==> config.mk <==
export PLATFORM = asap7
export DESIGN_NAME = genius_btn_conditioner
export DESIGN_NICKNAME = d
export VERILOG_FILES = /design/src/rtl/genius_pkg.sv /design/src/rtl/genius_sync_2ff.sv /design/src/rtl/genius_btn_conditioner.sv
export SDC_FILE = /design/constraint.sdc
export NUM_CORES = 1
export LEC_CHECK = 0
export ABC_AREA = 0
export BUFFER_PORTS_ARGS = -buffer_cell BUFx2_ASAP7_75t_R
export CAP_MARGIN = 20
export CORE_MARGIN = 1.5
export CORE_UTILIZATION = 40
export CORNER = BC
export DETAILED_ROUTE_END_ITERATION = 10
export MAX_ROUTING_LAYER = M5
export PLACE_DENSITY_LB_ADDON = 0.12
export SETUP_SLACK_MARGIN = 20.0
export SKIP_CTS_REPAIR_TIMING = 1
export SLEW_MARGIN = 20
export SYNTH_ARGS = -nofsm -noshare
export SYNTH_HDL_FRONTEND = slang
export SYNTH_HIERARCHICAL = 1
export SYNTH_MINIMUM_KEEP_SIZE = 0
export SYNTH_SLANG_ARGS = --single-unit
==> constraint.sdc <==
# times in ps, capacitances in fF
create_clock -name clock -period 300 [get_ports clock]
set_clock_uncertainty 20 [all_clocks]
set_input_delay 30 -clock clock [delete_from_list [all_inputs] [get_ports clock]]
set_output_delay 30 -clock clock [all_outputs]
set_load 3 [all_outputs]
==> src/rtl/genius_pkg.sv <==
// Shared definitions for the Genius game: button count, colour codes and the
// button-conditioner state encoding.
package genius_pkg;

    localparam int NUM_BTN = 3;
    localparam int CODE_W  = 2;

    // Colour codes shared with the game FSM and the sequence generator.
    localparam logic [CODE_W-1:0] COLOR_GREEN = 2'd0;
    localparam logic [CODE_W-1:0] COLOR_RED   = 2'd1;
    localparam logic [CODE_W-1:0] COLOR_BLUE  = 2'd2;

    typedef enum logic [1:0] {
        IDLE         = 2'd0,
        PRESS_WAIT   = 2'd1,
        HELD         = 2'd2,
        RELEASE_WAIT = 2'd3
    } btn_state_t;

    function automatic logic pat_is_single(input logic [NUM_BTN-1:0] pat);
        logic [NUM_BTN-1:0] low_cleared;
        low_cleared = pat & (pat - NUM_BTN'(1));
        return (pat != '0) && (low_cleared == '0);
    endfunction

    // Index of the lowest set bit; only meaningful for a one-hot pattern.
    function automatic logic [CODE_W-1:0] pat_to_code(input logic [NUM_BTN-1:0] pat);
        logic [CODE_W-1:0] code;
        code = COLOR_GREEN;
        for (int i = NUM_BTN - 1; i >= 0; i--) begin
            if (pat[i]) begin
                code = CODE_W'(i);
            end
        end
        return code;
    endfunction

endpackage

==> src/rtl/genius_sync_2ff.sv <==
// Two-flop synchroniser for a bus of independent asynchronous bits; both stages
// load a caller-supplied level while reset is asserted.
module genius_sync_2ff #(
    parameter int                WIDTH       = 1,
    parameter logic [WIDTH-1:0]  RESET_VALUE = '0
) (
    input  logic             clock,
    input  logic             reset,
    input  logic [WIDTH-1:0] d,
    output logic [WIDTH-1:0] q
);

    logic [WIDTH-1:0] sync_p0;
    logic [WIDTH-1:0] sync_p1;

    always_ff @(posedge clock) begin
        if (!reset) begin
            sync_p0 <= RESET_VALUE;
            sync_p1 <= RESET_VALUE;
        end else begin
            sync_p0 <= d;
            sync_p1 <= sync_p0;
        end
    end

    assign q = sync_p1;

endmodule

==> src/rtl/genius_btn_conditioner.sv <==
// Push-button front end: synchronise, debounce press and release, and emit one
// press (or multi-press) pulse per physical press.
module genius_btn_conditioner
    import genius_pkg::*;
#(
    parameter int DEBOUNCE_CYCLES = 1000000,
    parameter bit BTN_ACTIVE_LOW  = 1'b1
) (
    input  logic               clock,
    input  logic               reset,
    input  logic [NUM_BTN-1:0] btn,
    input  logic               enable,
    output logic               press_valid,
    output logic [CODE_W-1:0]  press_code,
    output logic               multi_press,
    output logic [NUM_BTN-1:0] btn_level
);

    localparam int               CNT_W    = $clog2(DEBOUNCE_CYCLES + 1);
    localparam logic [CNT_W-1:0] CNT_ONE  = CNT_W'(1);
    localparam logic [CNT_W-1:0] CNT_LAST = CNT_W'(DEBOUNCE_CYCLES - 1);

    logic [NUM_BTN-1:0] btn_norm;
    logic [NUM_BTN-1:0] sync;

    btn_state_t         state, state_nxt;
    logic [CNT_W-1:0]   cnt, cnt_nxt;
    logic [NUM_BTN-1:0] pat, pat_nxt;
    logic               accept;

    logic               press_valid_nxt;
    logic               multi_press_nxt;
    logic [CODE_W-1:0]  press_code_nxt;
    logic [NUM_BTN-1:0] btn_level_nxt;

    assign btn_norm = BTN_ACTIVE_LOW ? ~btn : btn;

    // Released level is 0 after normalisation, so reset parks the synchroniser there.
    genius_sync_2ff #(
        .WIDTH       (NUM_BTN),
        .RESET_VALUE ('0)
    ) u_sync (
        .clock (clock),
        .reset (reset),
        .d     (btn_norm),
        .q     (sync)
    );

    always_ff @(posedge clock) begin
        if (!reset) begin
            state <= IDLE;
            cnt   <= '0;
            pat   <= '0;
        end else begin
            state <= state_nxt;
            cnt   <= cnt_nxt;
            pat   <= pat_nxt;
        end
    end

    always_comb begin
        state_nxt = state;
        cnt_nxt   = cnt;
        pat_nxt   = pat;
        accept    = 1'b0;
        case (state)
            IDLE: begin
                if (sync != '0) begin
                    state_nxt = PRESS_WAIT;
                    pat_nxt   = sync;
                    cnt_nxt   = CNT_ONE;
                end
            end
            PRESS_WAIT: begin
                if (sync == '0) begin
                    state_nxt = IDLE;
                    pat_nxt   = '0;
                    cnt_nxt   = '0;
                end else if (sync != pat) begin
                    pat_nxt = sync;
                    cnt_nxt = CNT_ONE;
                end else if (cnt == CNT_LAST) begin
                    state_nxt = HELD;
                    cnt_nxt   = '0;
                    accept    = 1'b1;
                end else begin
                    cnt_nxt = cnt + CNT_ONE;
                end
            end
            HELD: begin
                // A different non-zero pattern is ignored until a full release.
                if (sync == '0) begin
                    state_nxt = RELEASE_WAIT;
                    cnt_nxt   = CNT_ONE;
                end
            end
            RELEASE_WAIT: begin
                if (sync != '0) begin
                    state_nxt = HELD;
                    cnt_nxt   = '0;
                end else if (cnt == CNT_LAST) begin
                    state_nxt = IDLE;
                    pat_nxt   = '0;
                    cnt_nxt   = '0;
                end else begin
                    cnt_nxt = cnt + CNT_ONE;
                end
            end
            default: begin
                state_nxt = IDLE;
                pat_nxt   = '0;
                cnt_nxt   = '0;
            end
        endcase
    end

    always_comb begin
        press_valid_nxt = accept && enable && pat_is_single(pat);
        multi_press_nxt = accept && !pat_is_single(pat);
        press_code_nxt  = press_valid_nxt ? pat_to_code(pat) : press_code;
        btn_level_nxt   = '0;
        if (state_nxt == HELD || state_nxt == RELEASE_WAIT) begin
            btn_level_nxt = pat_nxt;
        end
    end

    always_ff @(posedge clock) begin
        if (!reset) begin
            press_valid <= 1'b0;
            multi_press <= 1'b0;
            press_code  <= '0;
            btn_level   <= '0;
        end else begin
            press_valid <= press_valid_nxt;
            multi_press <= multi_press_nxt;
            press_code  <= press_code_nxt;
            btn_level   <= btn_level_nxt;
        end
    end

endmodule

**Word level (Yosys, flattened, before mapping)**

Cells that the tools add are included.

- RAM bits: 0
- Input port bits: 6
- Bits in latches: 0
- Bits in read-only memories: 0
- Output and inout bits: 7
- Memories kept: 0
- Logic and storage cells: 63
- Register bits: 38

- Reductions and logical operators: 13
- Order comparisons: 0
- Equality and inequality tests: 9
- Multiplexer cells: 28
- $mul: 0
- Bitwise gates (word level): 2
- Div/mod/pow operators: 0
- Add/subtract/negate cells: 2
- Shift-type cells: 0

Operators by type and width:

| kind | number |
|---|---|
| 20-bit two-way mux | 6 |
| 20-bit case mux with 4 select lines | 1 |
| 20-bit by 1-bit adder with 20-bit output (second input constant) | 1 |
| 20-bit equality test (second input constant) | 1 |
| 2-bit two-way mux | 10 |
| 3-bit two-way mux | 5 |
| 3-bit case mux with 3 select lines | 1 |
| 2-bit equality test (second input constant) | 4 |
| 2-bit case mux with 4 select lines | 1 |
| 3-bit logical NOT | 2 |
| 3-bit nonzero test | 2 |
| 1-bit logical AND | 4 |
| 1-bit two-way mux | 4 |
| 2-bit != test (second input constant) | 2 |
| 2-bit AND reduction | 2 |
| 3-bit bitwise AND | 1 |
| 3-bit != test | 1 |
| 3-bit inverter | 1 |
| 3-bit by 1-bit subtractor with 3-bit output (second input constant) | 1 |
| 2-bit by 1-bit equality test with 1-bit output (second input constant) | 1 |
| 2-bit logical NOT | 1 |
| 1-bit logical NOT | 1 |
| 1-bit logical OR | 1 |

**Logic depth before layout (Yosys ltp)**

Gate-level depths: netlist of run 1.

- Depth after elaboration: 8
- Depth in mapped cells: 9

**Hierarchy**

Netlist of run 1, hierarchy kept.

Modules (own cells, without submodules):

| module | times used | sequential area each (sq um) | cells an instance | area an instance (sq um) |
|---|---|---|---|---|
| genius_btn_conditioner | 1 | 9.331 | 188 | 24.888 |
| genius_sync_2ff | 1 | 1.750 | 18 | 2.537 |

**Worst setup path after synthesis of run 1**

OpenSTA, ideal clock, no wires.

- Path kind: reg2reg
- Start: register u_sync.sync_p1[2], in the netlist u_sync/q[2]
- End: register cnt[15]
- Arrival: 207.8 ps
- Data required time: 264.8 ps
- Stages on the path, launching flop included: 9
- Slack: 57.0 ps
- Period minus slack after synthesis: 243.0 ps
- Cell sequence: DFFHQNx1 -> INVx1 -> NOR3x2 -> XNOR2x1 -> AO21x1 -> BUFx6f -> OR5x1 -> OAI21x1 -> AND3x2

- Longest elaborated chain between the ends: 4
- Elaborated cells on any way between the ends: 10
- Those cells by class: eq/ne: 3; mux: 4; reduce/logical: 3

Ends and longest elaborated chain:

| item | line | text |
|---|---|---|
| start: declaration | genius_sync_2ff.sv:14 | `logic [WIDTH-1:0] sync_p1;` |
| start signal: assignment | genius_sync_2ff.sv:22 | `sync_p1 <= sync_p0;` |
| 3-bit != test | genius_btn_conditioner.sv:79 | `end else if (sync != pat) begin` |
| 20-bit two-way mux | genius_btn_conditioner.sv:79 |  |
| 20-bit two-way mux | genius_btn_conditioner.sv:75 | `if (sync == '0) begin` |
| 20-bit case mux with 4 select lines | genius_btn_conditioner.sv:66 | `case (state)` |
| end signal: assignment | genius_btn_conditioner.sv:56 | `cnt <= cnt_nxt;` |
| end: declaration | genius_btn_conditioner.sv:27 | `logic [CNT_W-1:0] cnt, cnt_nxt;` |

Several ways; a longest one is shown, not always the timed one.
A chain may end at the register's enable or synchronous reset.

**Final worst setup path of run 1**

Ends and elaborated chain as after synthesis.

==> impl_metrics.csv, run 1 <==
group,metric,value,unit
outcome,status,"completed",
place,io_buffers,12,
cts,cts_root_buffer,"BUFx2",
grt,grt_max_degree,20,
detailed_routing,wl_m3,176,um
detailed_routing,via_per_inst,5.61,
place,gp_congestion,0.520,
layout,multi_input_area,14.2,um2
cts,clock-sinks,38,
layout,drive_gt1_share,37.0,%
power,p_per_area,11300,nW/um2
critical_path,required,311,ps
timing,finalSetupTns,0,ps
cts,clk_pin_slew,25,ps
logic_synthesis,syn_avg_cell_area,0.133,um2
timing,rsz0062_at_grt,"false",
power,share_comb_of_total_power,9.5,%
logic_synthesis,synthArstFlopShare,0,%
timing,period_minus_slack,255,ps
cts,h-tree-depth,2,
power,p_total,349,uW
detailed_routing,routed_wl,378,um
grt,grt_pass1_wl,654,um
detailed_routing,routed-wl-m4,18,um
cts,cts_buffers,5,
logic_synthesis,seq_area_frac_synth,40.4,%
floorplan,dieArea,127,um2
grt,grt_usage,5.18,%
layout,syn_to_final_growth,12.3,%
layout,fin_nets,235,
floorplan,initial_core_util,41.0,%
power,p_sw,83.6,uW
logic_synthesis,synth_nets,212,
critical_path,critPathCaptureType,"register",
critical_path,cp-startpoint,"u_sync/q[2]",
logic_synthesis,synth_top_cell_by_area,"DFFHQNx1",
detailed_routing,ant_nets,0,
power,clkPwrFrac,34.1,%
critical_path,crit_type,"register to register",
logic_synthesis,ys_top_cells_by_count,"DFFHQNx1, INVx1, AND2x2",
layout,fillerInstances,352,
detailed_routing,drt-wirelength-per-cell,1.30,um
timing,finalHoldViolCount,0,
critical_path,path_max_fanout,9,
place,placed_cell_area,29.3,um2
floorplan,core_region_area,66.9,um2
logic_synthesis,syn_area,27.4,um2
cts,clock_path_buffers,2,
place,dp_hpwl,294,um
power,internal_power,266,uW
power,leakage,19.4,nW
timing,fin_crit_sh,85.0,%
timing,drv_slew,0,
detailed_routing,num_vias,1628,
cts,cts_tree,"done",
logic_synthesis,ys.warnings.count,33,
layout,diodes,0,
logic_synthesis,ys.flop_type,"DFFHQNx1",
detailed_routing,first_pass_iters,2,
floorplan,row_count,30,
floorplan,die_h,11.3,um
critical_path,r2r_start,"u_sync/q[2]",
hold_path,hold_path.class,"input pin to register",
detailed_routing,drtIter0Drc,22,
logic_synthesis,postSynthCellCount,206,
critical_path,crit_arrival,267,ps
logic_synthesis,synth.most_common_cell,"DFFHQNx1",
hold_path,worstHoldStart,"enable",
timing,worst_slew_pin_slew,57.1,ps
power,peakVddDrop,3270,uV
timing,max_freq,3920,MHz
flow_run,max-cap-violations,0,
timing,relSlewSlack,82.1,%
logic_synthesis,yosys.cell_types.count,33,
detailed_routing,drc,0,
grt,overflow,0,
grt,grt_pass1_vias,1505,
power,swShare,23.9,%
layout,final_cell_area,30.8,um2
detailed_routing,routedLengthm2,174,um
logic_synthesis,ys_ff_latch,38,
cts,insertion_delay,39,ps
logic_synthesis,synth.area.top_cells,"DFFHQNx1, AND2x2, INVx1, NAND2x1, AND3x4",
logic_synthesis,yosys.area.top_type_share,40.4,%
critical_path,worstSetupStartpointType,"register",
power,seq_power_share,56.4,%
layout,seq_area,11.1,um2
timing,finalSetupViolations,0,
floorplan,io_pins,13,
floorplan,dieWidth,11.3,um
==> layout make-up <==
cell class	instances	share of cell area, %
clock buffers	8	2.56
inverters	30	4.26
multi-input cells	132	46.3
flip-flops and latches	38	36.0
well taps	60	5.68
repair buffers	22	5.26
==> metrics by stage <==
step | setup WS, ps | utilization [%] | hold slack, ps | std cells
after global routing | 37.2 | 46.0 | 3.14 | 290
after global placement | 47.0 | 43.9 | 21.9 | 273
after floorplan | 57.0 | - | 11.8 | 206
final | 44.9 | 46.0 | 4.35 | 290
after detailed placement | 43.7 | 43.9 | 21.9 | 273
after CTS | 44.6 | 45.0 | -17.8 | 281
==> cell usage in the layout, fill, tap and decap left out, types with 2 or more instances in the layout <==
cell | synthesis | final
OA21x2 | 5 | 5
XNOR2x1 | 5 | 5
XNOR2x2 | 2 | 2
NOR2x1 | 4 | 4
OA211x2 | 2 | 2
OR2x2 | 9 | 9
OAI21x1 | 7 | 7
AO21x1 | 8 | 8
NAND2x1 | 15 | 15
INVx1 | 30 | 30
OR4x1 | 7 | 7
AND4x1 | 6 | 6
DFFHQNx1 | 38 | 38
BUFx2 | 2 | 27
OR3x4 | 2 | 2
AND2x2 | 21 | 21
AND3x4 | 5 | 5
OR3x1 | 9 | 9
AND3x1 | 10 | 10
AOI21x1 | 2 | 2
XOR2x2 | 4 | 4
==> routing by layer <==
layer	track usage [%]	vias to the layer above	part of all wire [%]
M6	-	0	0
M3	7.29	26	47
M7	-	-	0
M5	1.39	0	2.4
M1	-	711	-
M2	9.10	882	46
M4	1.70	9	4.8
==> power by group through the flow <==
stage                     clock (mW)  combinational [mW]  sequential (mW)
after floorplan                    0              0.0320            0.203
after CTS                      0.122              0.0308            0.197
after global routing           0.127              0.0347            0.197
final                          0.119              0.0332            0.197
after detailed placement           0              0.0308            0.205
after global placement             0              0.0305            0.205
==> flip-flops by register name, indices dropped and copies added, names as in the netlist <==
signal and cells:
pat 3, u_sync/sync_p0 3, cnt 20, state 2, btn_level 3, u_sync/q 3
press_code 2, multi_press 1, press_valid 1
==> worst paths after layout <==
path | to | slack (ps) | cells past startpoint
max reg2reg | cnt[15] | 45 | 7
min | press_code[1] | 4 | 4
max | cnt[15] | 45 | 7
min reg2reg | u_sync/q[1] | 22 | 2
==> cell families after synthesis <==
| family | count (synthesis) | share of synthesized area (%) |
|---|---|---|
| AND/OR/NAND/NOR | 95 | 34.9 |
| flip-flops | 38 | 40.4 |
| buffers and inverters | 36 | 7.66 |
| XOR/XNOR | 11 | 6.70 |
| AO/OA/AOI/OAI | 26 | 10.4 |
==> worst max-delay path, cell delays in order (launching register included) <==
cell and delay (ps):
DFFHQNx1 37, INVx1 22, NOR3x2 26, XNOR2x1 24
AO21x1 35, OR5x1 48, OAI21x1 12, AND3x2 21
Note: power is estimated with default switching activity, not from simulation.
==> run 2: changes to the inputs <==
--- a/config.mk
+++ b/config.mk
@@ -8,6 +8,9 @@
 export ABC_AREA = 0
 export BUFFER_PORTS_ARGS = -buffer_cell BUFx2_ASAP7_75t_R
 export CAP_MARGIN = 20
+export CELL_PAD_IN_SITES_DETAIL_PLACEMENT = 1
+export CELL_PAD_IN_SITES_GLOBAL_PLACEMENT = 1
+export CORE_ASPECT_RATIO = 1.2
 export CORE_MARGIN = 1.5
 export CORE_UTILIZATION = 40
 export CORNER = BC
==> impl_metrics.csv, run 2 (synthesis gave the netlist of run 1 again) <==
group,metric,value,unit
layout,fillerInstances,443,
detailed_routing,ant_nets,0,
critical_path,crit_type,"register to register",
power,p_total,322,uW
hold_path,worstHoldStart,"enable",
grt,grt_pass1_vias,1694,
critical_path,critPathMaxStageDelay,47,ps
layout,multi_input_area,14.2,um2
flow_run,max-cap-violations,0,
layout,fin_nets,235,
place,io_buffers,12,
cts,cts_buffers,5,
place,dp_hpwl,341,um
floorplan,dieArea,127,um2
cts,cts_tree,"done",
floorplan,io_pins,13,
cts,insertion_delay,38,ps
outcome,status,"completed",
critical_path,path_depth,7,
timing,finalHoldViolCount,0,
timing,period_minus_slack,255,ps
critical_path,critPathCaptureType,"register",
grt,top_usage_layer,"M3",
hold_path,hold_path.class,"input pin to register",
timing,fin_crit_sh,85.1,%
critical_path,reg2reg_to,"cnt[15]",
detailed_routing,routed_wl,445,um
grt,grt_pass1_wl,751,um
critical_path,ff2ff_setup_slack,45,ps
layout,drive_gt1_share,36.4,%
hold_path,min_path_cells,4,
critical_path,crit_family,"simple AND/OR/NAND/NOR gates",
critical_path,reg2regPathDepth,7,
cts,cts_root_buffer,"BUFx2",
layout,seq_area,11.1,um2
detailed_routing,drtIter0Drc,16,
detailed_routing,drc,0,
timing,relSlewSlack,81.8,%
power,p_per_area,10500,nW/um2
floorplan,initial_core_util,41.0,%
layout,max_flop_register,"cnt",
layout,diodes,0,
layout,final_common_cell,"DFFHQNx1",
timing,worst_slew_pin_slew,58.1,ps
power,leakage,19.1,nW
timing,finalSetupTns,0,ps
cts,clock-sinks,38,
timing,max_freq,3910,MHz
timing,finalSetupViolations,0,
cts,clock_path_buffers,2,
floorplan,die_h,12.1,um
layout,largest_reg_flops,20,
floorplan,dieWidth,10.6,um
grt,grt.m3_usage,9.55,%
detailed_routing,via_per_inst,5.57,
timing,drv_slew,0,
cts,h-tree-depth,2,
cts,clk_pin_slew,24,ps
grt,grt_max_degree,20,
critical_path,path_max_fanout,9,
critical_path,crit_buf_inv,1,
critical_path,required,311,ps
critical_path,worstPathCellList,"INVx1, NOR3x2, XNOR2x1, AO21x1, OR5x1, OAI21x1, AND3x2",
floorplan,core_region_area,66.9,um2
critical_path,crit_slowest_cell,"OR5x1",
place,gp_congestion,0.513,
grt,overflow,0,
grt,m4_usage,1.75,%
critical_path,r2r_start,"u_sync/q[2]",
grt,grt_usage,5.87,%
hold_path,worstHoldEndpoint,"press_code[1]",
detailed_routing,num_vias,1638,
layout,syn_to_final_growth,11.8,%
detailed_routing,drt-wirelength-per-cell,1.51,um
detailed_routing,first_pass_iters,2,
critical_path,crit_arrival,266,ps
layout,mostFrequentLayoutCells,"DFFHQNx1, INVx1, BUFx2, AND2x2, NAND2x1",
timing,rsz0062_at_grt,"false",
floorplan,row_count,33,
power,peakVddDrop,1950,uV
grt,gr-usage-m2,9.16,%
critical_path,worstSetupStartpointType,"register",
-- run 2: changes by cell type in the layout (fill, tap and decap cells not counted), sizes merged --
cell  change
BUF       -2
-- run 2: how the worst max path moves through the flow --
stage | startpoint | end | slack, ps
2_1_floorplan | u_sync/q[2] | cnt[15] | 57
3_3_place_gp | u_sync/q[2] | cnt[15] | 47
5_1_grt | u_sync/q[2] | cnt[15] | 35
4_1_cts | u_sync/q[2] | cnt[15] | 44
6_report | u_sync/q[2] | cnt[15] | 45
3_5_place_dp | u_sync/q[2] | cnt[15] | 43
-- run 2: worst register-to-register path: stages, from the launching register on --
cell and delay (ps):
DFFHQNx1 37, INVx1 23, NOR3x2 27, XNOR2x1 25, AO21x1 36, OR5x1 48, OAI21x1 12, AND3x2 21
-- run 2: routing by layer --
layer / share of wire [%] / routed length [um] / up-vias
M7: 0 / 0 / -
M6: 0 / 0 / 0
M5: 2.0 / 9 / 0
M4: 5.2 / 23 / 7
M3: 51 / 229 / 31
M2: 41 / 182 / 892
M1: - / - / 708
-- run 2: final cells by class --
cell class	instances	area share (%)
repair buffers	22	5.28
inverters	30	4.28
well taps	66	6.28
clock buffers	6	1.57
flip-flops and latches	38	36.1
multi-input cells	132	46.5
-- run 2: stage by stage --
step	hold WS [ps]	instances	setup WS [ps]	cell area, um2	util [%]
after floorplan	11.8	206	57.0	27.4	-
after global placement	21.5	279	46.6	29.5	44.1
after detailed placement	22.6	279	42.8	29.5	44.1
after CTS	-17.0	285	44.1	30.0	44.9
after global routing	4.29	294	34.6	30.7	45.8
final	4.81	294	44.6	30.7	45.8
-- run 2: power breakdown --
group	switching (mW)	leakage [nW]	internal, mW
logic	0.0179	12.6	0.0156
registers	0.00404	6.24	0.193
clock network	0.0604	0.304	0.0307
total	0.0824	19.1	0.239
==> run 3: changes to the inputs <==
--- a/config.mk
+++ b/config.mk
@@ -14,6 +14,7 @@
 export CORE_MARGIN = 1.5
 export CORE_UTILIZATION = 40
 export CORNER = BC
+export CTS_BUF_LIST = BUFx8_ASAP7_75t_R
 export DETAILED_ROUTE_END_ITERATION = 10
 export MAX_ROUTING_LAYER = M5
 export PLACE_DENSITY_LB_ADDON = 0.12
==> impl_metrics.csv, run 3 (synthesis gave the netlist of run 1 again) <==
group,metric,value,unit
critical_path,critPathMaxStageDelay,47,ps
layout,fin_nets,232,
detailed_routing,drt-wirelength-per-cell,1.53,um
critical_path,worstSetupStartpointType,"register",
layout,largest_reg_flops,20,
layout,syn_to_final_growth,13.1,%
detailed_routing,drc,0,
cts,h-tree-depth,2,
power,peakVddDrop,2140,uV
hold_path,hold_path.class,"input pin to register",
layout,diodes,0,
cts,clock_path_buffers,2,
cts,clock-sinks,38,
power,swShare,22.0,%
floorplan,dieArea,127,um2
floorplan,io_pins,13,
timing,finalHoldViolCount,0,
timing,fin_crit_sh,84.0,%
place,dp_hpwl,341,um
detailed_routing,ant_nets,0,
critical_path,path_max_fanout,9,
power,p_per_area,12400,nW/um2
floorplan,initial_core_util,41.0,%
timing,finalSetupViolations,0,
floorplan,dieWidth,10.6,um
timing,max_freq,3970,MHz
detailed_routing,routed_wl,445,um
cts,cts_buffers,5,
flow_run,max-cap-violations,0,
critical_path,required,309,ps
layout,mostFrequentLayoutCells,"DFFHQNx1, INVx1, AND2x2, BUFx2, NAND2x1",
critical_path,reg2reg_to,"cnt[15]",
floorplan,row_count,33,
critical_path,reg2regPathDepth,7,
layout,max_flop_register,"cnt",
grt,grt_max_degree,20,
timing,relSlewSlack,81.8,%
power,clkPwrFrac,39.8,%
detailed_routing,drtIter0Drc,5,
place,io_buffers,12,
critical_path,crit_type,"register to register",
grt,grt_usage,5.93,%
place,gp_congestion,0.513,
critical_path,crit_slowest_cell,"OR5x1",
timing,finalSetupTns,0,ps
power,share_comb_of_total_power,8.5,%
critical_path,worstPathCellList,"INVx1, NOR3x2, XNOR2x1, AO21x1, OR5x1, OAI21x1, AND3x2",
timing,rsz0062_at_grt,"false",
cts,insertion_delay,36,ps
critical_path,ff2ff_setup_slack,48,ps
timing,holdWs,1.28,ps
grt,grt_pass1_wl,753,um
grt,grt_pass1_vias,1698,
critical_path,cp-startpoint,"u_sync/q[2]",
floorplan,die_h,12.1,um
detailed_routing,first_pass_iters,2,
cts,cts_tree,"done",
power,p_sw,84.7,uW
cts,cts_root_buffer,"BUFx8",
layout,drive_gt1_share,35.6,%
power,seq_power_share,51.7,%
timing,drv_slew,0,
critical_path,critPathCaptureType,"register",
floorplan,core_region_area,66.9,um2
cts,clk_pin_slew,12,ps
critical_path,endpoint,"cnt[15]",
outcome,status,"completed",
detailed_routing,via_per_inst,5.56,
power,leakage,19.6,nW
timing,worst_slew_pin_slew,58.2,ps
power,internal_power,300,uW
critical_path,r2r_start,"u_sync/q[2]",
layout,final_common_cell,"DFFHQNx1",
critical_path,crit_arrival,261,ps
layout,fillerInstances,438,
detailed_routing,num_vias,1618,
timing,period_minus_slack,252,ps
grt,overflow,0,
==> run 3: cell count changes in the layout (fill, tap and decap cells not counted), sizes merged <==
| cell | previous run | this run |
|---|---|---|
| BUF | 28 | 25 |
==> run 3: how the worst min path moves through the flow <==
stage                             end  slack [ps]  cells past startpoint               from
floorplan                    state[0]          12                      2              reset
global placement          u_sync/q[2]          21                      2  u_sync/sync_p0[2]
detailed placement        u_sync/q[2]          23                      2  u_sync/sync_p0[2]
CTS                 u_sync/sync_p0[0]         -12                      3             btn[0]
global route        u_sync/sync_p0[1]           1                      4             btn[1]
finish              u_sync/sync_p0[1]           1                      4             btn[1]
==> run 3: layout make-up <==
cell class,count,area (um2),area share [%]
Timing Repair Buffer,19,1.40,4.51
Inverter,30,1.31,4.23
Multi-Input combinational cell,132,14.2,45.9
Clock buffer,6,1.05,3.39
Tap cell,66,1.92,6.21
Sequential cell,38,11.1,35.7
==> run 3: power groups by stage <==
stage / sequential [mW] / combinational (mW) / clock, mW
4_1_cts: 0.199 / 0.0313 / 0.156
6_report: 0.199 / 0.0328 / 0.153
3_5_place_dp: 0.205 / 0.0313 / 0
2_1_floorplan: 0.203 / 0.0320 / 0
5_1_grt: 0.199 / 0.0344 / 0.161
3_3_place_gp: 0.205 / 0.0307 / 0
==> run 3: worst max-delay path: cells and delay by family (launching register included) <==
kind	cells	cell delay (ps)
XOR/XNOR	1	24
AO/OA/AOI/OAI	2	47
flip-flops	1	34
buffers and inverters	1	22
AND/OR/NAND/NOR	3	94
==> run 3: layer usage <==
metal	wire length (um)	share of wire, %	vias up	GRT usage (%)
M5	10	2.2	0	1.53
M2	182	41	875	9.22
M4	21	4.7	8	1.75
M7	0	0	-	-
M1	-	-	702	-
M6	0	0	0	-
M3	230	52	33	9.55
==> run 3: stage by stage <==
| step | util [%] | power (mW) | instances | worst slack (ps) | cell area [um2] |
|---|---|---|---|---|---|
| 2_1_floorplan | - | 0.235 | 206 | 57.0 | 27.4 |
| 3_5_place_dp | 44.1 | 0.236 | 279 | 42.8 | 29.5 |
| 5_1_grt | 46.4 | 0.395 | 291 | 39.0 | 31.0 |
| 3_3_place_gp | 44.1 | 0.235 | 279 | 46.6 | 29.5 |
| 4_1_cts | 45.7 | 0.386 | 285 | 47.9 | 30.6 |
| 6_report | 46.4 | 0.385 | 291 | 48.0 | 31.0 |
